File: src/rtl/unit_test_result_pkg.sv
// Shared types for the unit-test result tracker: verdict codes, FSM states,
// the default-width result record and the verdict rule.
package unit_test_result_pkg;

  localparam int ID_W_DEF  = 8;
  localparam int CNT_W_DEF = 16;

  typedef enum logic [1:0] {
    VERDICT_PASS    = 2'd0,
    VERDICT_FAIL    = 2'd1,
    VERDICT_EMPTY   = 2'd2,
    VERDICT_TIMEOUT = 2'd3
  } verdict_e;

  typedef enum logic [1:0] {
    ST_IDLE    = 2'd0,
    ST_RUNNING = 2'd1,
    ST_STALL   = 2'd2
  } state_e;

  typedef struct packed {
    logic [ID_W_DEF-1:0]  id;
    logic [CNT_W_DEF-1:0] pass_cnt;
    logic [CNT_W_DEF-1:0] fail_cnt;
    verdict_e             verdict;
  } result_rec_t;

  // Any failing check dominates; a test with no checks at all is EMPTY.
  function automatic verdict_e calc_verdict(input logic any_fail, input logic any_pass);
    if (any_fail)      return VERDICT_FAIL;
    else if (!any_pass) return VERDICT_EMPTY;
    else               return VERDICT_PASS;
  endfunction

endpackage

File: src/rtl/unit_test_result_fifo.sv
// Synchronous FIFO of result records. A push is accepted when not full, or
// when full but a pop happens in the same cycle (the pop frees the slot).
module unit_test_result_fifo
  import unit_test_result_pkg::*;
#(
  parameter type rec_t = result_rec_t,
  parameter int  DEPTH = 4
) (
  input  logic clk,
  input  logic rst,
  input  logic push,
  input  rec_t push_data,
  input  logic pop,
  output rec_t head,
  output logic full,
  output logic empty
);

  localparam int AW = $clog2(DEPTH);

  rec_t        mem [DEPTH];
  logic [AW:0] wr_ptr;
  logic [AW:0] rd_ptr;
  logic        do_push;
  logic        do_pop;

  assign empty   = (wr_ptr == rd_ptr);
  assign full    = (wr_ptr[AW-1:0] == rd_ptr[AW-1:0]) && (wr_ptr[AW] != rd_ptr[AW]);
  assign do_pop  = pop && !empty;
  assign do_push = push && (!full || do_pop);
  assign head    = mem[rd_ptr[AW-1:0]];

  // Storage write; contents need no reset since empty gates visibility.
  always_ff @(posedge clk) begin
    if (do_push) mem[wr_ptr[AW-1:0]] <= push_data;
  end

  // Read/write pointers with a wrap bit to tell full from empty.
  always_ff @(posedge clk) begin
    if (rst) begin
      wr_ptr <= '0;
      rd_ptr <= '0;
    end else begin
      if (do_push) wr_ptr <= wr_ptr + 1'b1;
      if (do_pop)  rd_ptr <= rd_ptr + 1'b1;
    end
  end

endmodule

File: src/rtl/unit_test_result_tracker.sv
// Unit-test result tracker: follows start/check/end events from the on-chip
// harness, counts checks per test and queues one verdict record per test to
// the logger over valid/ready.
// Handshake: a record transfers in a cycle where res_valid && res_ready;
// while res_valid is high and res_ready low, res_* hold steady.
// Optional watchdog: define UNIT_TEST_TIMEOUT_EN to close silent tests with
// a TIMEOUT verdict after TIMEOUT_CYCLES cycles without a check.
module unit_test_result_tracker
  import unit_test_result_pkg::*;
#(
  parameter int ID_W           = ID_W_DEF,
  parameter int CNT_W          = CNT_W_DEF,
  parameter int FIFO_DEPTH     = 4,
  parameter int TIMEOUT_CYCLES = 1024
) (
  input  logic             clk,
  input  logic             rst,
  input  logic             start_valid,
  input  logic [ID_W-1:0]  start_id,
  input  logic             check_valid,
  input  logic             check_pass,
  input  logic             end_valid,
  output logic             busy,
  output logic             res_valid,
  input  logic             res_ready,
  output logic [ID_W-1:0]  res_id,
  output logic [CNT_W-1:0] res_pass_cnt,
  output logic [CNT_W-1:0] res_fail_cnt,
  output logic [1:0]       res_verdict,
  output logic [CNT_W-1:0] total_run,
  output logic [CNT_W-1:0] total_failed,
  output logic             proto_err,
  output state_e           dbg_state
);

  typedef struct packed {
    logic [ID_W-1:0]  id;
    logic [CNT_W-1:0] pass_cnt;
    logic [CNT_W-1:0] fail_cnt;
    verdict_e         verdict;
  } rec_t;

  state_e           state;
  logic [ID_W-1:0]  cur_id;
  logic [CNT_W-1:0] pass_cnt, fail_cnt;
  logic [CNT_W-1:0] pass_nx, fail_nx;
  rec_t             hold_rec, rec_run, push_rec, head;
  logic             fifo_full, fifo_empty, fifo_push, fifo_pop;
  logic             can_push, finish_run, push_failed, wd_expire;

`ifdef UNIT_TEST_TIMEOUT_EN
  localparam int WD_W = $clog2(TIMEOUT_CYCLES + 1);
  logic [WD_W-1:0] wd_cnt;

  assign wd_expire = (state == ST_RUNNING) && !check_valid && !end_valid &&
                     (wd_cnt == WD_W'(TIMEOUT_CYCLES - 1));

  // Watchdog: counts RUNNING cycles since the start or the latest check.
  always_ff @(posedge clk) begin
    if (rst || state != ST_RUNNING || check_valid) wd_cnt <= '0;
    else if (!wd_expire)                           wd_cnt <= wd_cnt + 1'b1;
  end
`else
  // No watchdog in this build: expiry is constant-false.
  assign wd_expire = (TIMEOUT_CYCLES < 0);
`endif

  assign fifo_pop   = !fifo_empty && res_ready;
  assign can_push   = !fifo_full || fifo_pop;
  assign finish_run = (state == ST_RUNNING) && (end_valid || wd_expire);
  assign fifo_push  = (finish_run || state == ST_STALL) && can_push;

  // Next counts (a check coincident with end is included) and the record.
  always_comb begin
    pass_nx = pass_cnt;
    fail_nx = fail_cnt;
    if (check_valid && check_pass && !(&pass_cnt))  pass_nx = pass_cnt + CNT_W'(1);
    if (check_valid && !check_pass && !(&fail_cnt)) fail_nx = fail_cnt + CNT_W'(1);
    rec_run.id       = cur_id;
    rec_run.pass_cnt = pass_nx;
    rec_run.fail_cnt = fail_nx;
    rec_run.verdict  = wd_expire ? VERDICT_TIMEOUT : calc_verdict(|fail_nx, |pass_nx);
    push_rec    = (state == ST_STALL) ? hold_rec : rec_run;
    push_failed = (push_rec.verdict == VERDICT_FAIL) || (push_rec.verdict == VERDICT_TIMEOUT);
  end

  // Test-sequencing FSM, per-test counters, protocol flag and totals.
  always_ff @(posedge clk) begin
    if (rst) begin
      state        <= ST_IDLE;
      cur_id       <= '0;
      pass_cnt     <= '0;
      fail_cnt     <= '0;
      hold_rec     <= '0;
      proto_err    <= 1'b0;
      total_run    <= '0;
      total_failed <= '0;
    end else begin
      case (state)
        ST_IDLE: begin
          if (check_valid || end_valid) proto_err <= 1'b1;
          if (start_valid) begin
            cur_id   <= start_id;
            pass_cnt <= '0;
            fail_cnt <= '0;
            state    <= ST_RUNNING;
          end
        end
        ST_RUNNING: begin
          pass_cnt <= pass_nx;
          fail_cnt <= fail_nx;
          if (start_valid && !end_valid) proto_err <= 1'b1;
          if (finish_run) begin
            if (can_push) begin
              state <= ST_IDLE;
            end else begin
              hold_rec <= rec_run;
              state    <= ST_STALL;
            end
          end
        end
        ST_STALL: begin
          if (start_valid || check_valid || end_valid) proto_err <= 1'b1;
          if (can_push) state <= ST_IDLE;
        end
        default: state <= ST_IDLE;
      endcase
      if (fifo_push) begin
        if (!(&total_run)) total_run <= total_run + CNT_W'(1);
        if (push_failed && !(&total_failed)) total_failed <= total_failed + CNT_W'(1);
      end
    end
  end

  unit_test_result_fifo #(
    .rec_t (rec_t),
    .DEPTH (FIFO_DEPTH)
  ) u_fifo (
    .clk       (clk),
    .rst       (rst),
    .push      (fifo_push),
    .push_data (push_rec),
    .pop       (fifo_pop),
    .head      (head),
    .full      (fifo_full),
    .empty     (fifo_empty)
  );

  // Output fields show the FIFO head, zero when nothing is queued.
  always_comb begin
    res_valid    = !fifo_empty;
    res_id       = '0;
    res_pass_cnt = '0;
    res_fail_cnt = '0;
    res_verdict  = '0;
    if (res_valid) begin
      res_id       = head.id;
      res_pass_cnt = head.pass_cnt;
      res_fail_cnt = head.fail_cnt;
      res_verdict  = head.verdict;
    end
  end

  assign busy      = (state != ST_IDLE);
  assign dbg_state = state;

endmodule

File: config.mk
export PLATFORM = asap7
export DESIGN_NAME = unit_test_result_tracker
export DESIGN_NICKNAME = d
export VERILOG_FILES = /design/src/rtl/unit_test_result_pkg.sv /design/src/rtl/unit_test_result_fifo.sv /design/src/rtl/unit_test_result_tracker.sv
export SDC_FILE = /design/constraint.sdc
export NUM_CORES = 1
export LEC_CHECK = 0
export BUFFER_PORTS_ARGS = -buffer_cell BUFx2_ASAP7_75t_R
export CAP_MARGIN = 20
export CORE_UTILIZATION = 30
export CORNER = WC
export CTS_CLUSTER_SIZE = 24
export DETAILED_ROUTE_END_ITERATION = 7
export GPL_TIMING_DRIVEN = 0
export SLEW_MARGIN = 5
export SYNTH_ARGS = -nofsm -noshare
export SYNTH_HDL_FRONTEND = slang
export SYNTH_SLANG_ARGS = --single-unit
File: constraint.sdc
# times in ps, capacitances in fF
create_clock -name clk -period 838 [get_ports clk]
set_input_delay 125.7 -clock clk [delete_from_list [all_inputs] [get_ports clk]]
set_output_delay 125.7 -clock clk [all_outputs]
set_load 2 [all_outputs]
# After elaboration in Yosys (flattened, before gate mapping)
# Memories as Yosys holds them, arrays and structs flattened. A register that Yosys moved wholly into a read port is not among the register bits.
# Index checks and enable logic that the tools add are counted.
# word_totals
reg_bits	123
ram_bits	168
inputBits	15
word_cells	103
memories	1
# mem_list
memory	words	word_bits	rd	rd_ports_with_merged_regs	wr	line	rtl
u_fifo.mem	4	42	1	1	1	unit_test_result_fifo.sv:21	rec_t mem [DEPTH];
# classes
addsub	6
n_eq_ne	13
n_mux	25
bitwise	2
n_reduce_logical	43
# ops
op	n
16-bit 2-to-1 mux	5
16-bit by 1-bit adder with 16-bit output, second input constant	4
16-bit case mux with 2 select lines	2
16-bit AND reduction	4
42-bit 2-to-1 mux	1
16-bit OR reduction	2
2-bit 2-to-1 mux	9
1-bit logical AND	12
8-bit 2-to-1 mux	1
2-bit inequality test, second input constant	4
2-bit AND reduction	4
1-bit zero test	7
1-bit logical OR	7
3-bit by 1-bit adder with 3-bit output, second input constant	2
2-bit case mux with 3 select lines	1
3-bit AND reduction	2
1-bit 2-to-1 mux	5
2-bit by 1-bit equality test with 1-bit output, second input constant	2
2-bit equality test, second input constant	2
2-bit by 1-bit inequality test with 1-bit output, second input constant	2
4-bit AND reduction	1
2-bit nonzero test	2
3-bit equality test	1
1-bit case mux with 3 select lines	1
other kinds (5)	6

# Logic depth before layout (Yosys ltp)
# Gate-level depths: netlist of run 1.
# logic_depth
ltp_word	12
depth_mapped	11

# Cells and area by module
# A second synthesis of run 1 with hierarchy kept.
# unflattened
hier_cells	1893
area_unflattened_um2	228.264
# by_module_without_submodules
module	instances	cells_per_inst	area_per_inst_um2	seq_area_each_um2
unit_test_result_fifo	1	976	118.769	51.322
unit_test_result_tracker	1	917	109.496	34.117

# Least setup slack after synthesis of run 1
# OpenSTA, ideal clock, no wires.
# synth_timing
path_kind	register -> register
startpoint	reg fail_cnt[3]
endpoint	reg total_failed[13]
setup_ps	29.2
arrival_ps	659.2
t_required_ps	808.8
setup_slack_ps	149.7
stages_incl_launch_ff	11
path_buffers	2
synth_period_minus_slack_ps	688.3
path_cell_list	DFFHQNx1 OR4x1 OR4x1 BUFx6f NAND2x1 XNOR2x2 OR5x1 OR4x2 BUFx6f NAND3x2 AND3x2
# synth_between
elab_chain_len	11
# synth_lines
item	line	rtl
start, declared	unit_test_result_tracker.sv:45	logic [CNT_W-1:0] pass_cnt, fail_cnt;
start signal, assigned	unit_test_result_tracker.sv:111	fail_cnt <= fail_nx;
parallel branches: the longest is 3 deep, another holds 16-bit by 1-bit adder with 16-bit output	n/a	
16-bit 2-to-1 mux *	unit_test_result_tracker.sv:78	if (check_valid && !check_pass && !(&fail_cnt)) fail_nx = fail_cnt + CNT_W'(1);
16-bit OR reduction *	unit_test_result_tracker.sv:82	rec_run.verdict = wd_expire ? VERDICT_TIMEOUT : calc_verdict(|fail_nx, |pass_nx);
2-bit 2-to-1 mux *	unit_test_result_pkg.sv:30	if (any_fail) return VERDICT_FAIL;
42-bit 2-to-1 mux *	unit_test_result_tracker.sv:83	push_rec = (state == ST_STALL) ? hold_rec : rec_run;
2-bit by 1-bit equality test with 1-bit output / 2-bit equality test (equally long branches)	unit_test_result_tracker.sv:84	push_failed = (push_rec.verdict == VERDICT_FAIL) || (push_rec.verdict == VERDICT_TIMEOUT);
1-bit logical OR *	unit_test_result_tracker.sv:84	
1-bit logical AND *	unit_test_result_tracker.sv:130	if (push_failed && !(&total_failed)) total_failed <= total_failed + CNT_W'(1);
2-bit AND reduction (no source line) *	n/a	
end signal, assigned	unit_test_result_tracker.sv:130	
end, declared	unit_test_result_tracker.sv:31	output logic [CNT_W-1:0] total_failed,
# Every way passes the cells marked *.
# A chain may end at the register's enable or synchronous reset.

# Final worst setup path of run 1
# Ends and elaborated chain as after synthesis.

==> impl_metrics.env, run 1 <==
export IMPL_worstPathCellList="OR4x1 > OR4x1 > BUFx6f > NAND2x1 > XNOR2x2 > OR5x1 > OR4x2 > BUFx6f > NAND3x2 > AND3x2"
export IMPL_cpMaxStageDelayCell="DFFHQNx1"
export IMPL_areaGrowthSynthToFinish_pct=9.73
export IMPL_netlist_area_um2=218
export IMPL_rsz0062_at_grt="false"
export IMPL_seq_area_um2=85.4
export IMPL_vdd_drop_max_mv=1.50
export IMPL_cts_tree="done"
export IMPL_postCtsResizedCells=0
export IMPL_post_dp_cell_area_um2=232
export IMPL_yosys_warnings=1
export IMPL_grt_pass1_vias=14100
export IMPL_fin_crit_ps=746
export IMPL_cts_htree_levels=1
export IMPL_clockBufferDepth=3
export IMPL_row_count=99
export IMPL_worst_pin_slew_ps=158
export IMPL_maxCapViolCount=0
export IMPL_via_per_inst=7.52
export IMPL_max_stage_delay_ps=117
export IMPL_dieArea_um2=839
export IMPL_place_congestion=0.584
export IMPL_cp_start_kind="flop"
export IMPL_post_drt_wl_per_cell_um=2.62
export IMPL_antennaDiodeCount=0
export IMPL_port_buffers=91
export IMPL_synth_seq_area_share=0.392
export IMPL_finalSetupViolations=0
export IMPL_cts_sinks=293
export IMPL_yosysTopAreaCellShare=0.392
export IMPL_holdBufCountCts=0
export IMPL_hold_viol_final=0
export IMPL_synth_top_flop_cell="DFFHQNx1"
export IMPL_syn_avg_cell_area_um2=0.124
export IMPL_leakage_nw=3330
export IMPL_grt_first_pass_wirelength_um=8170
export IMPL_fillers=3327
export IMPL_cp_top_family="simple AND/OR/NAND/NOR gates"
export IMPL_drtPass1Iterations=4
export IMPL_path_buf_inv=2
export IMPL_clkLatencyLatePin_ps=127
export IMPL_vias=16000
export IMPL_end_kind="flop"
export IMPL_p_per_area_nw_per_um2=3480
export IMPL_die_y_um=29.0
export IMPL_dr_first_iter_drc_count=396
export IMPL_drc=0
export IMPL_drive_above_1_share=0.407
export IMPL_fin_setup_tns_ps=0
export IMPL_required_ps=942
export IMPL_yosys_top_cells_area="DFFHQNx1 39%, NAND2x1 10%, OA21x2 8.0%, OA211x2 7.4%, BUFx2 5.6%"
export IMPL_status="complete, no violations"
export IMPL_dp_hpwl_um=4090
export IMPL_ys_top_cells_by_count="293 x DFFHQNx1, 250 x NAND2x1, 171 x OA21x2, 168 x BUFx2, 163 x INVx1"
export IMPL_crit_fanout=10
export IMPL_slew_headroom=0.507
export IMPL_multi_input_area_um2=112
export IMPL_fmax_mhz=1340
export IMPL_grtUsageTotal=0.0776
export IMPL_hp_class="in -> reg"
export IMPL_async_reset_ff_frac=0
export IMPL_cts_root_buf="BUFx8"
export IMPL_fp_coreArea_um2=719
export IMPL_final_nets=1879
export IMPL_synthCells=1754
export IMPL_drt_total_wl_um=5560
export IMPL_synth_seq_cells=293
export IMPL_postCtsSetupBuffers=0
export IMPL_synthDistinctLibCells=34
export IMPL_drtAntennaViolNets=0
export IMPL_synth_top_area_cell="DFFHQNx1"
export IMPL_cts_buffers=17
export IMPL_ios=94
export IMPL_cp_arrival_ps=850
export IMPL_fin_crit_sh=0.891
export IMPL_synth_nets=1769
export IMPL_initial_core_util=0.303
export IMPL_die_w_um=29.0
export IMPL_gr_total_overflow=0
export IMPL_worst_setup_path_type="reg -> reg"
export IMPL_yosysMostFrequentCell="DFFHQNx1"
export IMPL_fin_skew_ps=12.7
export IMPL_drv_slew=0
export IMPL_final_cell_area_um2=239
export IMPL_grt_max_degree=25
export IMPL_clkTransAtPathRegs_ps=24
worst reg2reg max path: stages (launching register included):
cell      delay (ps)
DFFHQNx1         117
OR4x1             92
OR4x1             74
BUFx6f            39
NAND2x1           39
XNOR2x2           70
OR5x1             70
OR4x2             93
BUFx6f            55
NAND3x2           30
AND3x2            45
power breakdown:
part	total [W]	internal, W	leakage [nW]	switching (W)
clock	0.000252	0.000136	152	0.000116
sequential	0.000418	0.000391	803	0.0000263
combinational	0.000163	0.0000926	2370	0.0000683
final cells by class:
type,count,share of cell area
Buffer,175,0.0547
Multi-Input combinational cell,1123,0.470
Clock inverter,3,0.00225
Tap cell,248,0.0302
Sequential cell,293,0.357
Inverter,163,0.0298
Timing Repair Buffer,91,0.0277
Clock buffer,26,0.0285
kinds of logic after synthesis:
group,synth area share
DFF,0.392
buffers and inverters,0.0927
and+or+nand+nor,0.251
xor gates and xnor gates,0.0214
AOI/OAI and AO/OA,0.243
worst paths after layout:
| path | start | endpoint | slack (ps) | depth (start not counted) |
|---|---|---|---|---|
| setup / recovery | fail_cnt[3]$_SDFFE_PP0P_ | total_failed[13]$_SDFFE_PP0P_ | 92 | 10 |
| hold / removal | rst | proto_err$_SDFFE_PP0P_ | 32 | 2 |
| setup reg to reg | fail_cnt[3]$_SDFFE_PP0P_ | total_failed[13]$_SDFFE_PP0P_ | 92 | 10 |
| hold reg to reg | u_fifo.mem[3][1]$_DFFE_PP_ | u_fifo.mem[3][1]$_DFFE_PP_ | 78 | 1 |
per-layer routing:
layer | part of all wire | routed length [um] | up-vias | GRT usage
M1 | - | - | 6051 | -
M2 | 0.42 | 2360 | 8926 | 0.197
M3 | 0.47 | 2600 | 886 | 0.155
M4 | 0.090 | 501 | 89 | 0.0169
M5 | 0.017 | 92 | 0 | 0.00842
M6 | 0 | 0 | 0 | 0
M7 | 0 | 0 | - | 0
placed cells by master, fill, tap and decap left out, types with 16 or more instances in the layout:
cell        n
OAI21x1    19
AND3x1     47
OA21x2    171
OR3x1      54
DFFHQNx1  293
OR4x1      25
AND2x2     93
NOR2x1     59
AOI21x1    45
OR5x1      16
AO21x1     97
INVx1     163
OR2x2      26
OA211x2   138
XNOR2x2    23
BUFx2     261
NAND2x1   250
flip-flops by register name, indices dropped and copies added (netlist names), named ones only:
signal         cells
dbg_state          2
u_fifo.wr_ptr      3
fail_cnt          16
proto_err          1
u_fifo.rd_ptr      3
hold_rec          42
total_failed      16
pass_cnt          16
u_fifo.mem       168
total_run         16
cur_id             8
per-stage QoR:
| step | util | instances | hold slack [ps] | worst slack (ps) | total power, W |
|---|---|---|---|---|---|
| floorplan | - | 1754 | 74.9 | 150 | 0.000564 |
| global placement | 0.323 | 2093 | 77.1 | 97.7 | 0.000591 |
| detailed placement | 0.323 | 2093 | 77.3 | 96.7 | 0.000593 |
| CTS | 0.333 | 2122 | 28.3 | 98.3 | 0.000837 |
| global route | 0.333 | 2122 | 27.1 | 70.5 | 0.000856 |
| finish | 0.333 | 2122 | 32.3 | 91.6 | 0.000833 |
Note: power is estimated with default switching activity, not from simulation.
==> run 2: changes to the inputs <==
--- a/config.mk
+++ b/config.mk
@@ -12,6 +12,8 @@
 export CTS_CLUSTER_SIZE = 24
 export DETAILED_ROUTE_END_ITERATION = 7
 export GPL_TIMING_DRIVEN = 0
+export PLACE_DENSITY = 0.57
+export REMOVE_ABC_BUFFERS = 1
 export SLEW_MARGIN = 5
 export SYNTH_ARGS = -nofsm -noshare
 export SYNTH_HDL_FRONTEND = slang
==> impl_metrics.env, run 2 (synthesis results as in run 1) <==
export IMPL_fmax_mhz=1230
export IMPL_hp_class="in -> reg"
export IMPL_vias=14700
export IMPL_final_cells=2022
export IMPL_switchingPower_w=0.000212
export IMPL_cp_start_kind="flop"
export IMPL_clkLatencyLatePin_ps=125
export IMPL_cts_sinks=293
export IMPL_final_nets=1777
export IMPL_cp_top_family="simple AND/OR/NAND/NOR gates"
export IMPL_cpMaxStageDelayCell="INVx1"
export IMPL_finalSetupViolations=0
export IMPL_leakage_nw=3460
export IMPL_worstPathCellList="INVx1 > AND2x2 > AO21x1 > NAND2x1 > NOR2x2 > AND2x2 > BUFx10 > BUFx12 > NOR2x1 > AO21x1"
export IMPL_maxCapViolCount=0
export IMPL_max_stage_delay_ps=116
export IMPL_vdd_drop_max_mv=1.28
export IMPL_areaGrowthSynthToFinish_pct=9.70
export IMPL_dp_cells=1984
export IMPL_total_power_w=0.000847
export IMPL_drc=0
export IMPL_port_buffers=93
export IMPL_crit_fanout=17
export IMPL_drv_slew=0
export IMPL_dr_first_iter_drc_count=265
export IMPL_post_drt_wl_per_cell_um=2.34
export IMPL_seqPwrFrac=0.494
export IMPL_drt_total_wl_um=4740
export IMPL_hold_viol_final=0
export IMPL_antennaDiodeCount=0
export IMPL_grtUsageTotal=0.0656
export IMPL_place_congestion=0.559
export IMPL_swShare=0.250
export IMPL_status="complete, no violations"
export IMPL_reg2reg_from="dbg_state[0]$_SDFFE_PP0P_"
export IMPL_die_w_um=29.0
export IMPL_grt_pass1_vias=13400
export IMPL_worst_pin_slew_ps=280
export IMPL_grt_max_degree=44
export IMPL_fin_crit_sh=0.970
export IMPL_fp_coreArea_um2=719
export IMPL_dp_hpwl_um=3430
export IMPL_clkTransAtPathRegs_ps=24
export IMPL_cts_buffers=18
export IMPL_cts_tree="done"
export IMPL_startpoint="dbg_state[0]$_SDFFE_PP0P_"
export IMPL_gr_total_overflow=0
export IMPL_required_ps=950
export IMPL_row_count=99
export IMPL_cts_root_buf="BUFx8"
export IMPL_die_y_um=29.0
export IMPL_combPwrFrac=0.196
export IMPL_p_per_area_nw_per_um2=3540
export IMPL_wl_m4_um=354
export IMPL_grt_first_pass_wirelength_um=7130
export IMPL_ios=94
export IMPL_min_delay_start="start_id[2]"
export IMPL_cts_htree_levels=1
export IMPL_path_buf_inv=3
export IMPL_wl_m3_um=2270
export IMPL_fin_crit_ps=813
export IMPL_via_per_inst=7.28
export IMPL_initial_core_util=0.303
export IMPL_drtAntennaViolNets=0
export IMPL_worst_setup_path_type="reg -> reg"
export IMPL_cp_arrival_ps=925
export IMPL_drtPass1Iterations=4
export IMPL_fin_skew_ps=12.0
export IMPL_dieArea_um2=839
export IMPL_wl_m2_um=2000
export IMPL_p_int_w=0.000632
export IMPL_slew_headroom=0.124
export IMPL_clockBufferDepth=3
export IMPL_power_share_clock=0.310
export IMPL_mostFrequentLayoutCell="DFFHQNx1"
export IMPL_largest_reg_flops=168
export IMPL_layout_common_cells="289 x DFFHQNx1, 250 x NAND2x1, 171 x OA21x2, 161 x INVx1, 138 x OA211x2"
export IMPL_end_kind="flop"
export IMPL_drive_above_1_share=0.377
==> run 2: cell count changes in the layout (fill, tap and decap cells not counted), sizes merged <==
cell	before	now
CKINVDC	1	0
BUF	292	187
OR4	26	27
INV	165	170
==> run 2: layer usage <==
layer  part of all wire  vias up  GRT usage
M1                    -     5851          -
M2                 0.42     8192      0.158
M3                 0.48      598      0.135
M4                0.075       82     0.0137
M5                0.023        0     0.0115
M6                    0        0          0
M7                    0        -          0
==> run 2: power by group through the flow <==
| stage | clock (W) | sequential (W) | combinational [W] |
|---|---|---|---|
| 2_1_floorplan | 0 | 0.000428 | 0.000132 |
| 3_3_place_gp | 0 | 0.000432 | 0.000159 |
| 3_5_place_dp | 0 | 0.000430 | 0.000165 |
| 4_1_cts | 0.000268 | 0.000419 | 0.000166 |
| 5_1_grt | 0.000277 | 0.000421 | 0.000175 |
| 6_report | 0.000263 | 0.000419 | 0.000166 |
==> run 2: path summary, 6_finish.rpt <==
kind | end | slack (ps) | depth (start not counted)
worst max register to register | u_fifo.mem[1][40]$_DFFE_PP_ | 25 | 10
worst min register to register | u_fifo.mem[2][1]$_DFFE_PP_ | 78 | 1
worst min-delay path | cur_id[2]$_SDFFE_PP0P_ | 50 | 2
worst max-delay path | u_fifo.mem[1][40]$_DFFE_PP_ | 25 | 10
==> run 2: stage by stage <==
step                      TNS, ps  setup slack, ps  area [um2]  hold WS [ps]   util
after floorplan            -18122             -409         205          75.0      -
after global placement     -66836             -695         219          77.4  0.305
after detailed placement     -567            -38.8         231          77.9  0.321
after CTS                       0             6.60         238          45.0  0.332
after global routing        -1.23            -1.23         239          41.1  0.333
final                           0             24.8         239          50.2  0.333
==> run 2: worst reg2reg max path: cells and delay by family (launching register included) <==
kind	cells	stage delay [ps]
and+or+nand+nor	5	356
buffers and inverters	3	227
AOI/OAI and AO/OA	2	112
DFF	1	106
==> run 2: final cells by class <==
class / instances / area [um2]
inverters: 163 / 7.19
multi-input cells: 1124 / 113
clock buffers: 25 / 7.13
clock inverters: 7 / 0.598
fillers: 3254 / 480
flip-flops and latches: 293 / 85.5
repair buffers: 162 / 18.9
well taps: 248 / 7.23
==> run 2: repair_timing <==
item,CTS,global route
hold buffers,0,0
setup buffers,0,3
setup endpoints to repair,35,12
gates cloned,0,1
resized for setup,2,1
pin swaps,0,1
==> run 3: changes to the inputs <==
--- a/config.mk
+++ b/config.mk
@@ -14,6 +14,7 @@
 export GPL_TIMING_DRIVEN = 0
 export PLACE_DENSITY = 0.57
 export REMOVE_ABC_BUFFERS = 1
+export SETUP_SLACK_MARGIN = 40.0
 export SLEW_MARGIN = 5
 export SYNTH_ARGS = -nofsm -noshare
 export SYNTH_HDL_FRONTEND = slang
==> impl_metrics.env, run 3 (synthesis results as in run 1) <==
export IMPL_crit_fanout=11
export IMPL_cp_arrival_ps=862
export IMPL_startpoint="fail_cnt[3]$_SDFFE_PP0P_"
export IMPL_r2r_end="total_failed[10]$_SDFFE_PP0P_"
export IMPL_fp_coreArea_um2=719
export IMPL_required_ps=936
export IMPL_clkLatencyLatePin_ps=125
export IMPL_drc=0
export IMPL_final_nets=1779
export IMPL_drive_above_1_share=0.378
export IMPL_end_kind="flop"
export IMPL_cp_start_kind="flop"
export IMPL_slew_headroom=0.136
export IMPL_final_cell_area_um2=239
export IMPL_ios=94
export IMPL_total_power_w=0.000847
export IMPL_areaGrowthSynthToFinish_pct=9.71
export IMPL_r2r_cells=9
export IMPL_post_dp_cell_area_um2=231
export IMPL_clockBufferDepth=3
export IMPL_rsz0062_at_grt="false"
export IMPL_cts_buffers=18
export IMPL_vias=14800
export IMPL_p_per_area_nw_per_um2=3540
export IMPL_dp_hpwl_um=3430
export IMPL_port_buffers=93
export IMPL_maxCapViolCount=0
export IMPL_grtUsageTotal=0.0663
export IMPL_hold_viol_final=0
export IMPL_grt_max_degree=44
export IMPL_clkTransAtPathRegs_ps=24
export IMPL_fmax_mhz=1310
export IMPL_max_stage_delay_ps=116
export IMPL_mostFrequentLayoutCell="DFFHQNx1"
export IMPL_endpoint="total_failed[10]$_SDFFE_PP0P_"
export IMPL_drv_slew=0
export IMPL_cpMaxStageDelayCell="DFFHQNx1"
export IMPL_drtPass1Iterations=4
export IMPL_dr_first_iter_drc_count=247
export IMPL_largest_reg_flops=168
export IMPL_worst_setup_path_type="reg -> reg"
export IMPL_cts_tree="done"
export IMPL_die_y_um=29.0
export IMPL_die_w_um=29.0
export IMPL_holdBufCountCts=0
export IMPL_gr_total_overflow=0
export IMPL_row_count=99
export IMPL_worstPathCellList="OR4x1 > OR4x2 > NAND2x1 > XNOR2x2 > OR5x1 > OR4x2 > BUFx6f > NAND3x2 > AND3x2"
export IMPL_antennaDiodeCount=0
export IMPL_fin_skew_ps=12.1
export IMPL_reg2reg_slack_ps=74
export IMPL_worst_pin_slew_ps=276
export IMPL_status="complete, no violations"
export IMPL_cts_sinks=293
export IMPL_drtAntennaViolNets=0
export IMPL_post_drt_wl_per_cell_um=2.34
export IMPL_fin_crit_sh=0.912
export IMPL_initial_core_util=0.303
export IMPL_cts_htree_levels=1
export IMPL_grt_pass1_vias=13400
export IMPL_crit_path_frequent_cell="OR4x2"
export IMPL_dieArea_um2=839
export IMPL_place_congestion=0.559
export IMPL_hp_class="in -> reg"
export IMPL_fin_crit_ps=764
export IMPL_hold_path_depth=2
export IMPL_layout_common_cells="289 x DFFHQNx1, 250 x NAND2x1, 171 x OA21x2, 160 x INVx1, 138 x OA211x2"
export IMPL_leakage_nw=3460
export IMPL_grt_first_pass_wirelength_um=7200
export IMPL_via_per_inst=7.30
export IMPL_finalSetupViolations=0
export IMPL_drt_total_wl_um=4730
export IMPL_utilization=0.333
export IMPL_reg2reg_from="fail_cnt[3]$_SDFFE_PP0P_"
export IMPL_cts_root_buf="BUFx8"
export IMPL_vdd_drop_max_mv=1.28
==> run 3: how the worst min path moves through the flow <==
| stage | from | end | slack [ps] |
|---|---|---|---|
| after floorplan | u_fifo.mem[2][1]$_DFFE_PP_ | u_fifo.mem[2][1]$_DFFE_PP_ | 75 |
| after global placement | u_fifo.mem[2][1]$_DFFE_PP_ | u_fifo.mem[2][1]$_DFFE_PP_ | 77 |
| after detailed placement | total_failed[11]$_SDFFE_PP0P_ | total_failed[11]$_SDFFE_PP0P_ | 78 |
| after CTS | start_id[3] | cur_id[3]$_SDFFE_PP0P_ | 45 |
| after global routing | start_id[0] | cur_id[0]$_SDFFE_PP0P_ | 41 |
| final | start_id[2] | cur_id[2]$_SDFFE_PP0P_ | 50 |
==> run 3: final cells by class <==
class	count	area, um2
Sequential cell	293	85.5
Multi-Input combinational cell	1124	113
Clock inverter	7	0.598
Tap cell	248	7.23
Clock buffer	25	7.13
Timing Repair Buffer	164	18.9
Inverter	163	7.20
Fill cell	3252	479
==> run 3: critical path: cells and delay by family (launching register included) <==
family	cells	cell delay [ps]
xor gates and xnor gates	1	72
DFF	1	116
buffers and inverters	1	44
and+or+nand+nor	7	499
==> run 3: stage by stage <==
stage          cells  worst slack, ps  TNS (ps)  hold WS (ps)
2_1_floorplan   1579             -409    -18122          75.0
3_3_place_gp    1920             -695    -66836          77.4
3_5_place_dp    1984            -38.8      -567          77.9
4_1_cts         2020             51.8         0          45.0
5_1_grt         2024             51.6         0          41.1
6_report        2024             74.1         0          50.1
==> run 3: metal layers <==
metal | wire [um] | part of all wire | global-route usage | vias up
M7 | 0 | 0 | 0 | -
M6 | 0 | 0 | 0 | 0
M5 | 110 | 0.023 | 0.0115 | 0
M4 | 368 | 0.078 | 0.0143 | 85
M3 | 2260 | 0.48 | 0.136 | 625
M2 | 1990 | 0.42 | 0.160 | 8206
M1 | - | - | - | 5855
==> run 3: where the power goes <==
part / leakage (nW) / internal [W] / switching (W)
clock network: 164 / 0.000144 / 0.000119
registers: 806 / 0.000391 / 0.0000268
logic: 2490 / 0.0000967 / 0.0000664
total: 3460 / 0.000632 / 0.000212
==> run 3: repair_timing <==
action	4_1_cts	5_1_grt
endpoints found under the setup margin	86	18
pin swaps	1	0
setup buffers	3	2
gates resized for setup	4	1
gates cloned	1	0
